<file path="config.mk">
export PLATFORM = asap7
export DESIGN_NAME = alu
export DESIGN_NICKNAME = d
export VERILOG_FILES = /design/src/rtl/alu_pkg.sv /design/src/rtl/alu_core.sv /design/src/rtl/alu.sv
export SDC_FILE = /design/constraint.sdc
export NUM_CORES = 1
export LEC_CHECK = 0
export BUFFER_PORTS_ARGS = -buffer_cell BUFx2_ASAP7_75t_R
export CAP_MARGIN = 0
export CORE_MARGIN = 0.75
export CORE_UTILIZATION = 45
export CORNER = TC
export DETAILED_ROUTE_END_ITERATION = 16
export PLACE_DENSITY = 0.63
export SLEW_MARGIN = 10
export SYNTH_ARGS = -nofsm -noshare
export SYNTH_HDL_FRONTEND = slang
export SYNTH_SLANG_ARGS = --single-unit
export TNS_END_PERCENT = 30
</file>
<file path="constraint.sdc">
# times in ps, capacitances in fF
create_clock -name clk -period 890 [get_ports clk]
set_clock_uncertainty 20 [all_clocks]
set_input_delay 222.5 -clock clk [delete_from_list [all_inputs] [get_ports clk]]
set_output_delay 222.5 -clock clk [all_outputs]
set_load 0.5 [all_outputs]
</file>
<file path="src/rtl/alu_pkg.sv">
// alu_pkg: shared ALU opcode encoding for the EX-stage ALU and the control decoder.
package alu_pkg;
    typedef logic [2:0] alu_op_t;
    localparam alu_op_t ALU_ADD  = 3'b000;
    localparam alu_op_t ALU_SUB  = 3'b001;
    localparam alu_op_t ALU_AND  = 3'b010;
    localparam alu_op_t ALU_OR   = 3'b011;
    localparam alu_op_t ALU_SLT  = 3'b100;
    localparam alu_op_t ALU_XOR  = 3'b101;
    localparam alu_op_t ALU_NOR  = 3'b110;
    localparam alu_op_t ALU_SLTU = 3'b111;
endpackage

</file>
<file path="src/rtl/alu_core.sv">
// alu_core: combinational ALU datapath with zero detect.
module alu_core
    import alu_pkg::*;
#(
    parameter int WIDTH = 32
) (
    input  logic [WIDTH-1:0] i_a,
    input  logic [WIDTH-1:0] i_b,
    input  alu_op_t          i_op,
    output logic [WIDTH-1:0] o_result,
    output logic             o_zero
);
    always_comb begin
        o_result = '0;
        case (i_op)
            ALU_ADD:  o_result = i_a + i_b;
            ALU_SUB:  o_result = i_a - i_b;
            ALU_AND:  o_result = i_a & i_b;
            ALU_OR:   o_result = i_a | i_b;
            ALU_SLT:  o_result = {{(WIDTH-1){1'b0}}, $signed(i_a) < $signed(i_b)};
            ALU_XOR:  o_result = i_a ^ i_b;
            ALU_NOR:  o_result = ~(i_a | i_b);
            ALU_SLTU: o_result = {{(WIDTH-1){1'b0}}, i_a < i_b};
            default:  o_result = '0;
        endcase
    end
    assign o_zero = (o_result == '0);
endmodule

</file>
<file path="src/rtl/alu.sv">
// alu: registered EX-stage ALU; one op per cycle, 1-cycle latency, valid travels with data.
module alu
    import alu_pkg::*;
#(
    parameter int WIDTH = 32
) (
    input  logic             clk,
    input  logic             rst_n,
    input  logic             in_valid,
    input  logic [WIDTH-1:0] a,
    input  logic [WIDTH-1:0] b,
    input  alu_op_t          alu_control,
    output logic             out_valid,
    output logic [WIDTH-1:0] alu_result,
    output logic             zero
);
    logic [WIDTH-1:0] w_result;
    logic             w_zero;
    logic             r_valid;
    logic [WIDTH-1:0] r_result;
    logic             r_zero;

    alu_core #(.WIDTH(WIDTH)) u_core (
        .i_a      (a),
        .i_b      (b),
        .i_op     (alu_control),
        .o_result (w_result),
        .o_zero   (w_zero)
    );

    // result/zero only load on valid ops so idle cycles never toggle them
    always_ff @(posedge clk or negedge rst_n) begin
        if (!rst_n) begin
            r_valid  <= 1'b0;
            r_result <= '0;
            r_zero   <= 1'b1;
        end else begin
            r_valid <= in_valid;
            if (in_valid) begin
                r_result <= w_result;
                r_zero   <= w_zero;
            end
        end
    end

    assign out_valid  = r_valid;
    assign alu_result = r_result;
    assign zero       = r_zero;
endmodule

</file>
<file path="asap7_excerpts/config.mk">
# Excerpt of asap7/config.mk
# A value set with ?= is a default, which the design's own settings replace.
export DONT_USE_CELLS          = *x1p*_ASAP7* *xp*_ASAP7*
export DONT_USE_CELLS          += SDF* ICG*
export IO_PLACER_H             ?= M4
export IO_PLACER_V             ?= M5
export PLACE_DENSITY ?= 0.60
export MIN_ROUTING_LAYER       ?= M2
export MIN_CLK_ROUTING_LAYER   ?= M4
export MAX_ROUTING_LAYER       ?= M7
</file>
<file path="asap7_excerpts/tech.lef">
# Excerpt of asap7/lef/asap7_tech_1x_201209.lef
LAYER M2
  TYPE ROUTING ;
  DIRECTION HORIZONTAL ;
  WIDTH 0.018 ;
  PITCH 0.045 0.036 ;
END M2
LAYER M3
  TYPE ROUTING ;
  DIRECTION VERTICAL ;
  PITCH 0.036 ;
  WIDTH 0.018 ;
END M3
LAYER M4
  TYPE ROUTING ;
  DIRECTION HORIZONTAL ;
  PITCH 0.048 ;
  WIDTH 0.024 ;
END M4
LAYER M5
  TYPE ROUTING ;
  DIRECTION VERTICAL ;
  PITCH 0.048 ;
  WIDTH 0.024 ;
END M5
LAYER M6
  TYPE ROUTING ;
  DIRECTION HORIZONTAL ;
  PITCH 0.064 ;
  WIDTH 0.032 ;
END M6
LAYER M7
  TYPE ROUTING ;
  DIRECTION VERTICAL ;
  PITCH 0.064 ;
  WIDTH 0.032 ;
  TYPE ROUTING ;
  DIRECTION VERTICAL ;
END M7
# Excerpt of asap7/lef/asap7sc7p5t_28_R_1x_220121a.lef
SITE asap7sc7p5t
  CLASS CORE ;
  SIZE 0.054 BY 0.270 ;
END asap7sc7p5t
</file>
<file path="asap7_excerpts/setRC.tcl">
# Excerpt of asap7/setRC.tcl
# Resistance in kohm and capacitance in fF, per um of wire. Final timing uses extracted values instead.
set_layer_rc -layer M2 -resistance 4.62311E-02 -capacitance 1.84542E-01
set_layer_rc -layer M3 -resistance 3.63251E-02 -capacitance 1.53955E-01
set_layer_rc -layer M4 -resistance 2.03083E-02 -capacitance 1.89434E-01
set_layer_rc -layer M5 -resistance 1.93005E-02 -capacitance 1.71593E-01
set_layer_rc -layer M6 -resistance 1.18619E-02 -capacitance 1.76146E-01
set_layer_rc -layer M7 -resistance 1.25311E-02 -capacitance 1.47030E-01
set_wire_rc -signal -resistance 3.23151E-02 -capacitance 1.73323E-01
set_wire_rc -clock -resistance 5.13971E-02 -capacitance 1.44549E-01
</file>
<file path="asap7_excerpts/cells.lib">
/* Excerpt of the cell library that the flow read, with its values unchanged. Cells: for some kinds
   of gate, the type with the most instances after synthesis of the first run. It also covers part
   of the worst setup path after layout of the first run. Some of that path's arcs have their delay
   table, with only the index points near the path's slews and loads. Where several tables fit an
   arc's edges, the slowest sets its delay; tables that set no delay on this path are left out. All
   files have the units and conditions of the first. Everything else is left out. */
/* asap7/lib/NLDM/asap7sc7p5t_AO_RVT_TT_nldm_211120.lib.gz */
library (asap7sc7p5t_AO_RVT_TT_nldm_211120) {
  delay_model : table_lookup;
  capacitive_load_unit (1,ff);
  leakage_power_unit : "1pW";
  time_unit : "1ps";
  voltage_unit : "1V";
  nom_temperature : 25;
  nom_voltage : 0.7;
  operating_conditions (PVT_0P7V_25C) {
    process : 1;
    temperature : 25;
    voltage : 0.7;
  }
  lu_table_template (delay_template_7x7_x1) {
    variable_1 : input_net_transition;
    variable_2 : total_output_net_capacitance;
  }
  cell (AO21x1_ASAP7_75t_R) {
    area : 0.08748;
    leakage_power () {
      value : 121.333;
    }
    pin (Y) {
      direction : output;
      function : "(A1 * A2) + (B)";
    }
    pin (A1) {
      direction : input;
      capacitance : 0.556025;
      rise_capacitance : 0.556025;
      fall_capacitance : 0.547479;
    }
    pin (A2) {
      direction : input;
      capacitance : 0.57002;
      rise_capacitance : 0.57002;
      fall_capacitance : 0.56961;
    }
    pin (B) {
      direction : input;
      capacitance : 0.570737;
      rise_capacitance : 0.56451;
      fall_capacitance : 0.570737;
    }
  }
  cell (AO32x2_ASAP7_75t_R) {
    area : 0.13122;
    pin (Y) {
      direction : output;
      function : "(A1 * A2 * A3) + (B1 * B2)";
      timing () {
        related_pin : "A1";
        timing_sense : positive_unate;
        timing_type : combinational;
        when : "(A2 * A3 * !B1 * !B2)";
        cell_rise (delay_template_7x7_x1) {
          index_1 ("10, 20, 40");
          index_2 ("1.44, 2.88");
          values ( \
            "28.8371, 32.9917", \
            "31.7439, 35.8959", \
            "37.7623, 41.9037" \
          );
        }
      }
    }
    pin (A1) {
      direction : input;
      capacitance : 0.508399;
      rise_capacitance : 0.503929;
      fall_capacitance : 0.508399;
    }
    pin (A2) {
      direction : input;
      capacitance : 0.416656;
      rise_capacitance : 0.416656;
      fall_capacitance : 0.413414;
    }
    pin (A3) {
      direction : input;
      capacitance : 0.463995;
      rise_capacitance : 0.463995;
      fall_capacitance : 0.460589;
    }
    pin (B1) {
      direction : input;
      capacitance : 0.444464;
      rise_capacitance : 0.444464;
      fall_capacitance : 0.444424;
    }
    pin (B2) {
      direction : input;
      capacitance : 0.401344;
      rise_capacitance : 0.401344;
      fall_capacitance : 0.396223;
    }
  }
}
/* asap7/lib/NLDM/asap7sc7p5t_INVBUF_RVT_TT_nldm_220122.lib.gz */
library (asap7sc7p5t_INVBUF_RVT_TT_nldm_211120) {
  lu_table_template (delay_template_7x7_x1) {
    variable_1 : input_net_transition;
    variable_2 : total_output_net_capacitance;
  }
  cell (BUFx3_ASAP7_75t_R) {
    area : 0.08748;
    pin (Y) {
      direction : output;
      function : "A";
      timing () {
        related_pin : "A";
        timing_sense : positive_unate;
        timing_type : combinational;
        cell_rise (delay_template_7x7_x1) {
          index_1 ("80, 160");
          index_2 ("23.04, 46.08, 92.16");
          values ( \
            "62.842, 93.3083, 154.336", \
            "72.6131, 103.187, 164.469" \
          );
        }
      }
    }
    pin (A) {
      direction : input;
      capacitance : 0.62959;
      rise_capacitance : 0.62959;
      fall_capacitance : 0.629566;
    }
  }
  cell (INVx1_ASAP7_75t_R) {
    area : 0.04374;
    leakage_power () {
      value : 51.1588;
    }
    pin (Y) {
      direction : output;
      function : "!A";
    }
    pin (A) {
      direction : input;
      capacitance : 0.619928;
      rise_capacitance : 0.619928;
      fall_capacitance : 0.619647;
    }
  }
}
/* asap7/lib/NLDM/asap7sc7p5t_OA_RVT_TT_nldm_211120.lib.gz */
library (asap7sc7p5t_OA_RVT_TT_nldm_211120) {
  lu_table_template (delay_template_7x7_x1) {
    variable_1 : input_net_transition;
    variable_2 : total_output_net_capacitance;
  }
  cell (OA211x2_ASAP7_75t_R) {
    area : 0.11664;
    pin (Y) {
      direction : output;
      function : "(A1 * B * C) + (A2 * B * C)";
      timing () {
        related_pin : "B";
        timing_sense : positive_unate;
        timing_type : combinational;
        when : "(A1 * A2 * C)";
        cell_fall (delay_template_7x7_x1) {
          index_1 ("80, 160");
          index_2 ("1.44, 2.88");
          values ( \
            "61.6576, 65.7377", \
            "82.877, 87.5061" \
          );
        }
      }
    }
    pin (A1) {
      direction : input;
      capacitance : 0.488092;
      rise_capacitance : 0.483123;
      fall_capacitance : 0.488092;
    }
    pin (A2) {
      direction : input;
      capacitance : 0.516908;
      rise_capacitance : 0.516651;
      fall_capacitance : 0.516908;
    }
    pin (B) {
      direction : input;
      capacitance : 0.393812;
      rise_capacitance : 0.393812;
      fall_capacitance : 0.387549;
    }
    pin (C) {
      direction : input;
      capacitance : 0.404454;
      rise_capacitance : 0.404454;
      fall_capacitance : 0.395856;
    }
  }
  cell (OA21x2_ASAP7_75t_R) {
    area : 0.10206;
    leakage_power () {
      value : 177.822;
    }
    pin (Y) {
      direction : output;
      function : "(A1 * B) + (A2 * B)";
    }
    pin (A1) {
      direction : input;
      capacitance : 0.554684;
      rise_capacitance : 0.547145;
      fall_capacitance : 0.554684;
    }
    pin (A2) {
      direction : input;
      capacitance : 0.584891;
      rise_capacitance : 0.583924;
      fall_capacitance : 0.584891;
    }
    pin (B) {
      direction : input;
      capacitance : 0.572654;
      rise_capacitance : 0.572654;
      fall_capacitance : 0.565111;
    }
  }
}
/* asap7/lib/NLDM/asap7sc7p5t_SIMPLE_RVT_TT_nldm_211120.lib.gz */
library (asap7sc7p5t_SIMPLE_RVT_TT_nldm_211120) {
  lu_table_template (delay_template_7x7_x1) {
    variable_1 : input_net_transition;
    variable_2 : total_output_net_capacitance;
  }
  cell (AND2x2_ASAP7_75t_R) {
    area : 0.08748;
    pin (Y) {
      direction : output;
      function : "(A * B)";
      timing () {
        related_pin : "B";
        timing_sense : positive_unate;
        timing_type : combinational;
        cell_fall (delay_template_7x7_x1) {
          index_1 ("10, 20, 40, 80");
          index_2 ("23.04, 46.08");
          values ( \
            "57.6798, 95.1968", \
            "61.305, 98.8263", \
            "67.8802, 105.382", \
            "77.7734, 115.191" \
          );
        }
      }
    }
    pin (A) {
      direction : input;
      capacitance : 0.483326;
      rise_capacitance : 0.483326;
      fall_capacitance : 0.470103;
    }
    pin (B) {
      direction : input;
      capacitance : 0.526322;
      rise_capacitance : 0.526025;
      fall_capacitance : 0.526322;
    }
  }
  cell (AND4x1_ASAP7_75t_R) {
    area : 0.10206;
    pin (Y) {
      direction : output;
      function : "(A * B * C * D)";
      timing () {
        related_pin : "B";
        timing_sense : positive_unate;
        timing_type : combinational;
        cell_rise (delay_template_7x7_x1) {
          index_1 ("10, 20");
          index_2 ("0.72, 1.44, 2.88");
          values ( \
            "29.0644, 33.2194, 40.2012", \
            "31.2459, 35.3909, 42.3627" \
          );
        }
      }
    }
    pin (A) {
      direction : input;
      capacitance : 0.59462;
      rise_capacitance : 0.593463;
      fall_capacitance : 0.59462;
    }
    pin (B) {
      direction : input;
      capacitance : 0.552521;
      rise_capacitance : 0.552521;
      fall_capacitance : 0.541169;
    }
    pin (C) {
      direction : input;
      capacitance : 0.549304;
      rise_capacitance : 0.549304;
      fall_capacitance : 0.53609;
    }
    pin (D) {
      direction : input;
      capacitance : 0.567779;
      rise_capacitance : 0.567779;
      fall_capacitance : 0.554802;
    }
  }
  cell (AND5x1_ASAP7_75t_R) {
    area : 0.11664;
    pin (Y) {
      direction : output;
      function : "(A * B * C * D * E)";
      timing () {
        related_pin : "E";
        timing_sense : positive_unate;
        timing_type : combinational;
        cell_rise (delay_template_7x7_x1) {
          index_1 ("20, 40");
          index_2 ("5.76, 11.52, 23.04");
          values ( \
            "63.2084, 86.7433, 132.407", \
            "65.7611, 89.3145, 134.986" \
          );
        }
      }
    }
    pin (A) {
      direction : input;
      capacitance : 0.515454;
      rise_capacitance : 0.513543;
      fall_capacitance : 0.515454;
    }
    pin (B) {
      direction : input;
      capacitance : 0.467662;
      rise_capacitance : 0.467662;
      fall_capacitance : 0.45698;
    }
    pin (C) {
      direction : input;
      capacitance : 0.466734;
      rise_capacitance : 0.466734;
      fall_capacitance : 0.454886;
    }
    pin (D) {
      direction : input;
      capacitance : 0.468173;
      rise_capacitance : 0.468173;
      fall_capacitance : 0.455267;
    }
    pin (E) {
      direction : input;
      capacitance : 0.505024;
      rise_capacitance : 0.505024;
      fall_capacitance : 0.491115;
    }
  }
  cell (NAND2x1_ASAP7_75t_R) {
    area : 0.08748;
    leakage_power () {
      value : 91.2355;
    }
    pin (Y) {
      direction : output;
      function : "(!A) + (!B)";
    }
    pin (A) {
      direction : input;
      capacitance : 0.990183;
      rise_capacitance : 0.990183;
      fall_capacitance : 0.953971;
    }
    pin (B) {
      direction : input;
      capacitance : 0.990331;
      rise_capacitance : 0.988843;
      fall_capacitance : 0.990331;
    }
  }
  cell (NOR2x1_ASAP7_75t_R) {
    area : 0.08748;
    pin (Y) {
      direction : output;
      function : "(!A * !B)";
      timing () {
        related_pin : "A";
        timing_sense : negative_unate;
        timing_type : combinational;
        cell_fall (delay_template_7x7_x1) {
          index_1 ("40, 80, 160");
          index_2 ("0.72, 1.44");
          values ( \
            "18.1092, 21.9899", \
            "24.4864, 29.4085", \
            "33.0952, 39.8485" \
          );
        }
      }
    }
    pin (A) {
      direction : input;
      capacitance : 1.00136;
      rise_capacitance : 0.963743;
      fall_capacitance : 1.00136;
    }
    pin (B) {
      direction : input;
      capacitance : 1.01718;
      rise_capacitance : 1.01718;
      fall_capacitance : 1.01471;
    }
  }
}
</file>
## Word level (Yosys, flattened, before mapping)

Index checks and enable logic that the tools add are counted.

- Output and inout port bits: 34
- Word-level logic and storage cells: 21
- Bits in registers: 34
- Bits of input ports: 70

- Multiplexer cells: 1
- Add/subtract/negate cells: 2
- Magnitude comparators: 2
- Reductions and logical operators: 2
- Bitwise operators: 4
- Equal/unequal tests: 7

Operators with widths:

| kind | count |
|---|---|
| $pmux 32 s8 | 1 |
| $lt 32x32->1 | 2 |
| $add 32x32->32 | 1 |
| $and 32x32->32 | 1 |
| $logic_not 32->1 | 1 |
| $not 32->32 | 1 |
| $or 32x32->32 | 1 |
| $sub 32x32->32 | 1 |
| $xor 32x32->32 | 1 |
| $eq 3x3->1 const B | 4 |
| $eq 3x2->1 const B | 2 |
| $eq 3x1->1 const B | 1 |
| $logic_not 3->1 | 1 |

## Depth between registers and ports, before layout

Gate-level depths: netlist of the first run.

- Word-level depth: 4
- Depth in mapped cells: 16
- Depth with buffers taken out: 15

## Cells and area by module

A second synthesis of the first run with hierarchy kept.

- Cells, all modules: 1,196
- Area, all modules: 130.404 um^2

Modules (own cells, without submodules):

| module | cells each | times used | area each (um^2) | sequential area each (um^2) |
|---|---|---|---|---|
| alu_core | 1,053 | 1 | 109.175 | 0.000 |
| alu | 143 | 1 | 21.228 | 12.889 |

## Worst setup path before layout of the first run

OpenSTA, ideal clock, no wires.

- Kind: input port to flip-flop
- Start point: input port a[0]
- End point: register r_zero, in the netlist zero
- Setup time: 21.1 ps
- Arrival: 693.7 ps
- Required time: 848.9 ps
- Slack: 155.2 ps
- Path buffers: 1
- Cell stages on the path: 16
- Cell sequence: BUFx2 NAND2x1 INVx1 FAx1 INVx1 MAJx2 MAJx2 AO32x1 OA211x2 AOI221x1 AND4x1 AND5x1 AND5x1 AND5x1 AND4x1 AO32x2

- Cells in the longest elaborated chain, start to end: 4
- Elaborated cells on any way between the ends: 10
- Those cells by class: 2 x add/sub; 2 x order compare; 1 x mux; 4 x bitwise; 1 x reduce/logical

Ends and longest elaborated chain:

| item | RTL line | source |
|---|---|---|
| from (decl) | alu.sv:10 | `input logic [WIDTH-1:0] a,` |
| parallel branches: the longest is 2 deep, another holds $sub 32x32->32 | - |  |
| $pmux 32 s8 * | alu_core.sv:15 | `case (i_op)` |
| $logic_not 32->1 * | alu_core.sv:27 | `assign o_zero = (o_result == '0);` |
| to (signal assigned) | alu.sv:41 | `r_zero <= w_zero;` |
| to (decl) | alu.sv:21 | `logic r_zero;` |

Mark *: on every way between the ends.
A chain may end at the register's enable or synchronous reset.

## Final worst setup path of the first run

- Start point: input port alu_control[0]
- End point: register r_zero, in the netlist zero

- Cells in the longest elaborated chain, start to end: 3
- Elaborated cells on any way between the ends: 10
- Those cells by class: 7 x eq/ne; 1 x mux; 2 x reduce/logical

Ends and longest elaborated chain:

| item | RTL line | source |
|---|---|---|
| from (decl) | alu.sv:12 | `input alu_op_t alu_control,` |
| $eq 3x3->1 (tied with other cells) | alu_core.sv:15 |  |
| $pmux 32 s8 * | alu_core.sv:15 |  |
| $logic_not 32->1 * | alu_core.sv:27 |  |

Mark *: on every way between the ends. The rest lies on a longest branch, timed or not.

## The excerpt's cells in the synthesized netlist of the first run

Instances and area:

| cell type | count | area (um^2) |
|---|---|---|
| INVx1 | 118 | 5.161 |
| AO21x1 | 95 | 8.311 |
| OA21x2 | 80 | 8.165 |
| NAND2x1 | 78 | 6.823 |
| AND2x2 | 76 | 6.648 |
| NOR2x1 | 28 | 2.449 |
| OA211x2 | 27 | 3.149 |
| AND4x1 | 17 | 1.735 |
| BUFx3 | 12 | 1.050 |
| AND5x1 | 5 | 0.583 |
| AO32x2 | 1 | 0.131 |
| other types (40) | 578 | 78.076 |
| total | 1,115 | 122.282 |

## Worst setup path after layout of the first run, arc by arc

Loads are pin plus wire capacitance. Wire resistance can move a delay away from a plain table lookup.

- Kind: input port to flip-flop
- Arrival at the input port: 222.5 ps

Arcs:

| cell type | pins | edges | input wire delay (ps) | input slew (ps) | load capacitance (fF) | cell delay (ps) | arrival at the output (ps) |
|---|---|---|---|---|---|---|---|
| BUFx2 | A->Y | rise->rise | 0.1 | 0.2 | 17.16 | 45.7 | 268.3 |
| BUFx3 | A->Y | rise->rise | 2.6 | 84.6 | 24.95 | 58.5 | 329.4 |
| NOR2x1 | A->Y | rise->fall | 5.6 | 88.2 | 1.27 | 29.2 | 364.2 |
| AND2x2 | B->Y | fall->fall | 0.1 | 29.5 | 24.88 | 58.2 | 422.5 |
| OA211x2 | B->Y | fall->fall | 7.1 | 103.3 | 1.07 | 66.7 | 496.3 |
| AOI221x1 | C->Y | fall->rise | 0.1 | 16.4 | 0.62 | 15.2 | 511.6 |
| AND4x1 | C->Y | rise->rise | 0.0 | 24.9 | 1.72 | 38.2 | 549.9 |
| AND5x1 | D->Y | rise->rise | 0.1 | 23.5 | 1.38 | 45.7 | 595.6 |
| AND5x1 | E->Y | rise->rise | 0.2 | 22.4 | 1.14 | 44.6 | 640.4 |
| AND5x1 | C->Y | rise->rise | 0.2 | 19.9 | 0.93 | 42.3 | 682.9 |
| AND4x1 | B->Y | rise->rise | 0.1 | 18.2 | 0.68 | 30.6 | 713.7 |
| AO32x2 | A1->Y | rise->rise | 0.1 | 14.0 | 0.60 | 27.6 | 741.3 |

- Arrival: 741.4 ps
- Required time: 906.2 ps
- Slack: 164.8 ps

==> impl_metrics.json, run 1 <==
{
  "status": "finished clean",
  "remaining_drc_errors": 0,
  "dieArea_um2": 323,
  "ant_nets": 0,
  "crit_arrival_ps": 741,
  "gr-usage-m4": 0.0228,
  "critPathRequiredTime_ps": 906,
  "yosysUniqueCellTypes": 51,
  "busiest_layer": "M2",
  "max-vdd-ir-drop_mv": 1.54,
  "clock_sinks": 34,
  "fin_tns_setup_ps": 0,
  "rr_worst_depth": 2,
  "overflow": 0,
  "hold_path_class": "reg2reg",
  "synthArstFlopShare": 1.00,
  "core_area_um2": 267,
  "gp_congestion": 0.637,
  "ys_seq_area_frac": 0.105,
  "max_slew_margin": 0.474,
  "cts_setup_buffers": 0,
  "critPathCaptureType": "register",
  "drt_wl_total_mm": 3.45,
  "ys_top_cells_by_area": "DFFASRHQNx1, MAJx2, AO21x1",
  "cp-endpoint": "zero",
  "use_m2": 0.333,
  "grt_start_max_net_pins": 55,
  "syn_inst": 1115,
  "cts_root_buffer": "BUFx4",
  "clock_path_buffers": 2,
  "finalNetCount": 1250,
  "initial_core_util": 0.458,
  "wl_per_cell_um": 2.66,
  "numPortBuffers": 103,
  "ys.flop_type": "DFFASRHQNx1",
  "clock_latency_ps": 54,
  "avgSynthCellArea_um2": 0.110,
  "fmax_mhz": 1380,
  "r2r-end": "alu_result[3]",
  "layoutNonFillerInstCount": 1300,
  "synth_top_area_frac": 0.105,
  "cts_max_level": 2,
  "grt_usage": 0.124,
  "crit_type": "in2reg",
  "reg2reg_from": "alu_result[3]",
  "setup_viol": 0,
  "synth-seq-cells": 34,
  "setup.worst_path.start": "alu_control[0]",
  "grt_pass1_wl_mm": 5.10,
  "synth_area_um2": 122,
  "min_period_ps": 725,
  "routed_via_density": 8.54,
  "firstDrtPassIters": 4,
  "timing.max_cap.violations": 0,
  "drv_slew": 0,
  "cts_inserted_buffers": 5,
  "p_leak_uw": 0.0929,
  "worstSetupStartpointType": "primary input",
  "drive_above_1_share": 0.429,
  "hpwl_mm": 2.72,
  "fillers": 1558,
  "clk_pin_slew_worst_paths_ps": 20,
  "placedCellCount": 1292,
  "hold_violations": 0,
  "yosysTopAreaCell": "DFFASRHQNx1",
  "fin_crit_sh": 0.815,
  "cts_tree": "done",
  "area_delta_synth_final_pct": 6.12,
  "die_w_um": 18.0,
  "die_y_um": 18.0,
  "worst_pin_slew_ps": 168,
  "rsz0062_at_grt": "false",
  "grt_pass1_vias": 9313,
  "vias": 11103,
  "path_max_fanout": 26,
  "diodes": 0,
  "r2r_slack_ps": 728,
  "cts_hold_buf": 0,
  "rows": 60,
  "drtIter0Drc": 359,
  "cts_resized": 0,
  "design.portCount": 104,
  "power.density_nw_per_um2": 2130,
  "ys_warn_count": 1,
  "m3_usage": 0.232
}
[worst min-delay path by stage]
stage	start	to	depth (start not counted)
global placement	alu_result[0]	alu_result[0]	1
CTS	alu_result[0]	alu_result[0]	1
detailed placement	alu_result[0]	alu_result[0]	1
finish	alu_result[0]	alu_result[0]	1
global route	alu_result[0]	alu_result[0]	1
floorplan	alu_result[0]	alu_result[0]	1
[sequential cells by signal (all words and copies together), names as in the netlist]
signal and flops:
out_valid 1, zero 1, alu_result 32
[cells in the final DEF, fill, tap and decap left out, types with 34 or more instances in the layout]
master,synthesis,layout
MAJx2,70,70
XNOR2x2,50,50
NAND2x1,78,78
BUFx2,72,103
TIEHIx1,1,34
DFFASRHQNx1,34,34
OA21x2,80,80
OR3x1,47,47
AND2x2,76,76
AND3x1,64,64
INVx1,118,118
AO21x1,95,95
[per-layer routing]
metal / routed length, um / share of wire
M5: 83 / 0.024
M6: 2 / 0.00058
M3: 1530 / 0.44
M2: 1380 / 0.40
M7: 0 / 0
M4: 452 / 0.13
[area by class of cell]
cell class / instances / area [um^2] / share of cell area
tap: 120 / 3.50 / 0.0270
sequential: 34 / 12.9 / 0.0993
tie: 34 / 1.49 / 0.0115
timing repair buffer: 112 / 8.30 / 0.0639
multi-input combinational: 873 / 97.3 / 0.750
clock buffer: 8 / 1.04 / 0.00798
inverter: 119 / 5.22 / 0.0402
[power by group]
| group | internal [uW] | leakage, uW | total [uW] | switching (uW) |
|---|---|---|---|---|
| Sequential | 45.4 | 0.00607 | 47.5 | 2.17 |
| Clock | 21.3 | 0.00131 | 35.4 | 14.1 |
| Combinational | 91.9 | 0.0855 | 194 | 102 |
| Total | 159 | 0.0929 | 277 | 118 |
[Yosys cell counts (27+ instances only)]
cell           n
AND2x2        76
AND3x1        64
OA21x2        80
MAJx2         70
OR3x1         47
XNOR2x2       50
BUFx2         72
NAND2x1       78
OA211x2       27
INVx1        118
NOR2x1        28
AO21x1        95
DFFASRHQNx1   34
AO221x1       28
AOI21x1       28
[worst max-delay path, stage by stage]
cell and delay [ps]:
BUFx2 46, BUFx3 59, NOR2x1 29, AND2x2 58
OA211x2 67, AOI221x1 15, AND4x1 38, AND5x1 46
AND5x1 45, AND5x1 42, AND4x1 31, AO32x2 28
[cell families after synthesis]
kind of cell	count (synthesis)	share of synthesized area
compound gates	355	0.342
xor+xnor	78	0.103
fa+ha+maj	71	0.0768
buf+inv	207	0.0982
flops	34	0.105
other cells	1	0.000358
simple gates	369	0.275
[stage by stage]
step                cell area (um^2)  power [uW]  utilization  setup slack (ps)  hold slack, ps
global placement                 129         240        0.482               118            38.5
CTS                              130         276        0.486               169            37.6
floorplan                        124         209            -               155            35.1
global route                     130         287        0.486               159            40.2
finish                           130         277        0.486               165            38.5
detailed placement               129         240        0.482               108            38.1
Note: power is estimated with default switching activity, not from simulation.
==> inputs of run 2 (changes only) <==
Settings changed: PLACE_DENSITY 0.63 to 0.65.
Clock period 890 ps to 610 ps, I/O delays scaled along.
==> run 2 against run 1 <==
Count of clock-buffer cells in the layout unchanged. Largest power group unchanged. Combinational power increased by 56%. Critical path depth increased by 4. Wire length decreased by 0.14%. Register-to-register slack got worse by 260 ps. Critical endpoint unchanged. Worst hold slack got worse by 0.93 ps.
==> impl_metrics.json, run 2 (synthesis results as in run 1) <==
{
  "die_y_um": 18.0,
  "drt_wl_total_mm": 3.45,
  "final_cell_mix": "INVx1, BUFx2, AO21x1",
  "reg2reg_from": "alu_result[3]",
  "switching_power_uw": 176,
  "r2r-end": "alu_result[3]",
  "cts_root_buffer": "BUFx4",
  "status": "finished clean",
  "hold_violations": 0,
  "diodes": 0,
  "fmax_mhz": 1680,
  "rows": 60,
  "multi_input_area_um2": 97.4,
  "cts_setup_buffers": 0,
  "grt_pass1_vias": 9652,
  "m4_length_um": 486,
  "grt_usage": 0.126,
  "gp_congestion": 0.635,
  "hold_start": "alu_result[0]",
  "max_slew_margin": 0.515,
  "combinationalPowerShare": 0.718,
  "cts_resized": 0,
  "ant_nets": 0,
  "path_max_fanout": 5,
  "r2r_slack_ps": 467,
  "fillers": 1527,
  "crit_arrival_ps": 612,
  "design.portCount": 104,
  "worst_pin_slew_ps": 155,
  "grt_pass1_wl_mm": 5.21,
  "final_common_cell": "INVx1",
  "crit_type": "in2reg",
  "setup_viol": 0,
  "seq_power_share": 0.165,
  "timing.max_cap.violations": 0,
  "firstDrtPassIters": 4,
  "critPathRequiredTime_ps": 627,
  "worstSetupStartpointType": "primary input",
  "remaining_drc_errors": 0,
  "cts_inserted_buffers": 5,
  "setup.worst_path.start": "a[0]",
  "hold_path_class": "reg2reg",
  "wl_per_cell_um": 2.50,
  "largest_reg_flops": 32,
  "drtIter0Drc": 388,
  "hpwl_mm": 2.79,
  "cts_hold_buf": 0,
  "area_delta_synth_final_pct": 12.3,
  "drive_above_1_share": 0.467,
  "power.internal_uw": 245,
  "drv_slew": 0,
  "overflow": 0,
  "clock_path_buffers": 2,
  "min_period_ps": 595,
  "dieArea_um2": 323,
  "rr_worst_depth": 2,
  "power.density_nw_per_um2": 3070,
  "clk_pin_slew_worst_paths_ps": 20,
  "p_clk_frac": 0.118,
  "initial_core_util": 0.458,
  "swShare": 0.419,
  "p_leak_uw": 0.103,
  "rsz0062_at_grt": "false",
  "grt_start_max_net_pins": 55,
  "vias": 11369,
  "die_w_um": 18.0,
  "dr_wl_m3_mm": 1.56,
  "wl_m2_mm": 1.34,
  "cts_max_level": 2,
  "routed_via_density": 8.23,
  "clock_latency_ps": 54,
  "fin_crit_sh": 0.976,
  "fin_util": 0.515,
  "finalNetCount": 1331,
  "critPathCaptureType": "register",
  "numPortBuffers": 103,
  "whs_endpoint": "alu_result[0]",
  "clock_sinks": 34,
  "max-vdd-ir-drop_mv": 2.27,
  "register_area_um2": 12.9,
  "whs_ps": 37.5,
  "min_path_cells": 1,
  "core_area_um2": 267,
  "cts_tree": "done"
}
==> run 2: changes by cell type in the layout (fill, tap and decap cells not counted), sizes merged <==
| cell | change |
|---|---|
| BUF | +81 |
==> run 2: worst max-delay path by stage <==
stage,endpoint,slack [ps],cells after the start
4_1_cts,zero,19,16
3_3_place_gp,zero,-35,16
3_5_place_dp,zero,-39,16
6_report,zero,15,16
2_1_floorplan,zero,-18,16
5_1_grt,zero,9,16
==> run 2: metal layers <==
metal  GRT usage  part of all wire
M7             0                 0
M4        0.0299              0.14
M6             0                 0
M2         0.328              0.39
M5        0.0156             0.018
M3         0.239              0.45
==> run 2: worst max-delay path, cell delays in order <==
cell and delay [ps]:
BUFx2 19, NAND2x2 15, INVx2 10, FAx1 28
INVx1 21, MAJx2 32, MAJx2 31, AO32x1 43
OA211x2 37, AOI221x1 15, AND4x1 35, AND5x1 39
AND5x1 39, AND5x1 38, AND4x1 28, AO32x2 27
==> run 2: final cells by class <==
| class | instances | area share |
|---|---|---|
| Timing Repair Buffer | 193 | 0.115 |
| Multi-Input combinational cell | 873 | 0.709 |
| Clock buffer | 8 | 0.00701 |
| Tie cell | 34 | 0.0108 |
| Sequential cell | 34 | 0.0939 |
| Inverter | 119 | 0.0381 |
| Tap cell | 120 | 0.0255 |
==> run 2: stage by stage <==
step	setup slack [ps]	total power [uW]	std cells	TNS (ps)	cell area, um^2
after floorplan	-17.6	306	1148	-17.6	124
after global placement	-34.6	368	1373	-34.6	136
after detailed placement	-39.3	370	1373	-39.5	136
after CTS	19.1	419	1381	0	137
after global routing	8.74	436	1381	0	137
final	14.8	421	1381	0	137
==> run 2: power by group through the flow <==
stage                     logic [uW]  clock network (uW)  registers [uW]
after floorplan                  235                   0            70.4
final                            302                49.6            69.3
after detailed placement         299                   0            70.8
after CTS                        299                50.2            69.3
after global routing             314                52.4            69.7
after global placement           297                   0            70.7
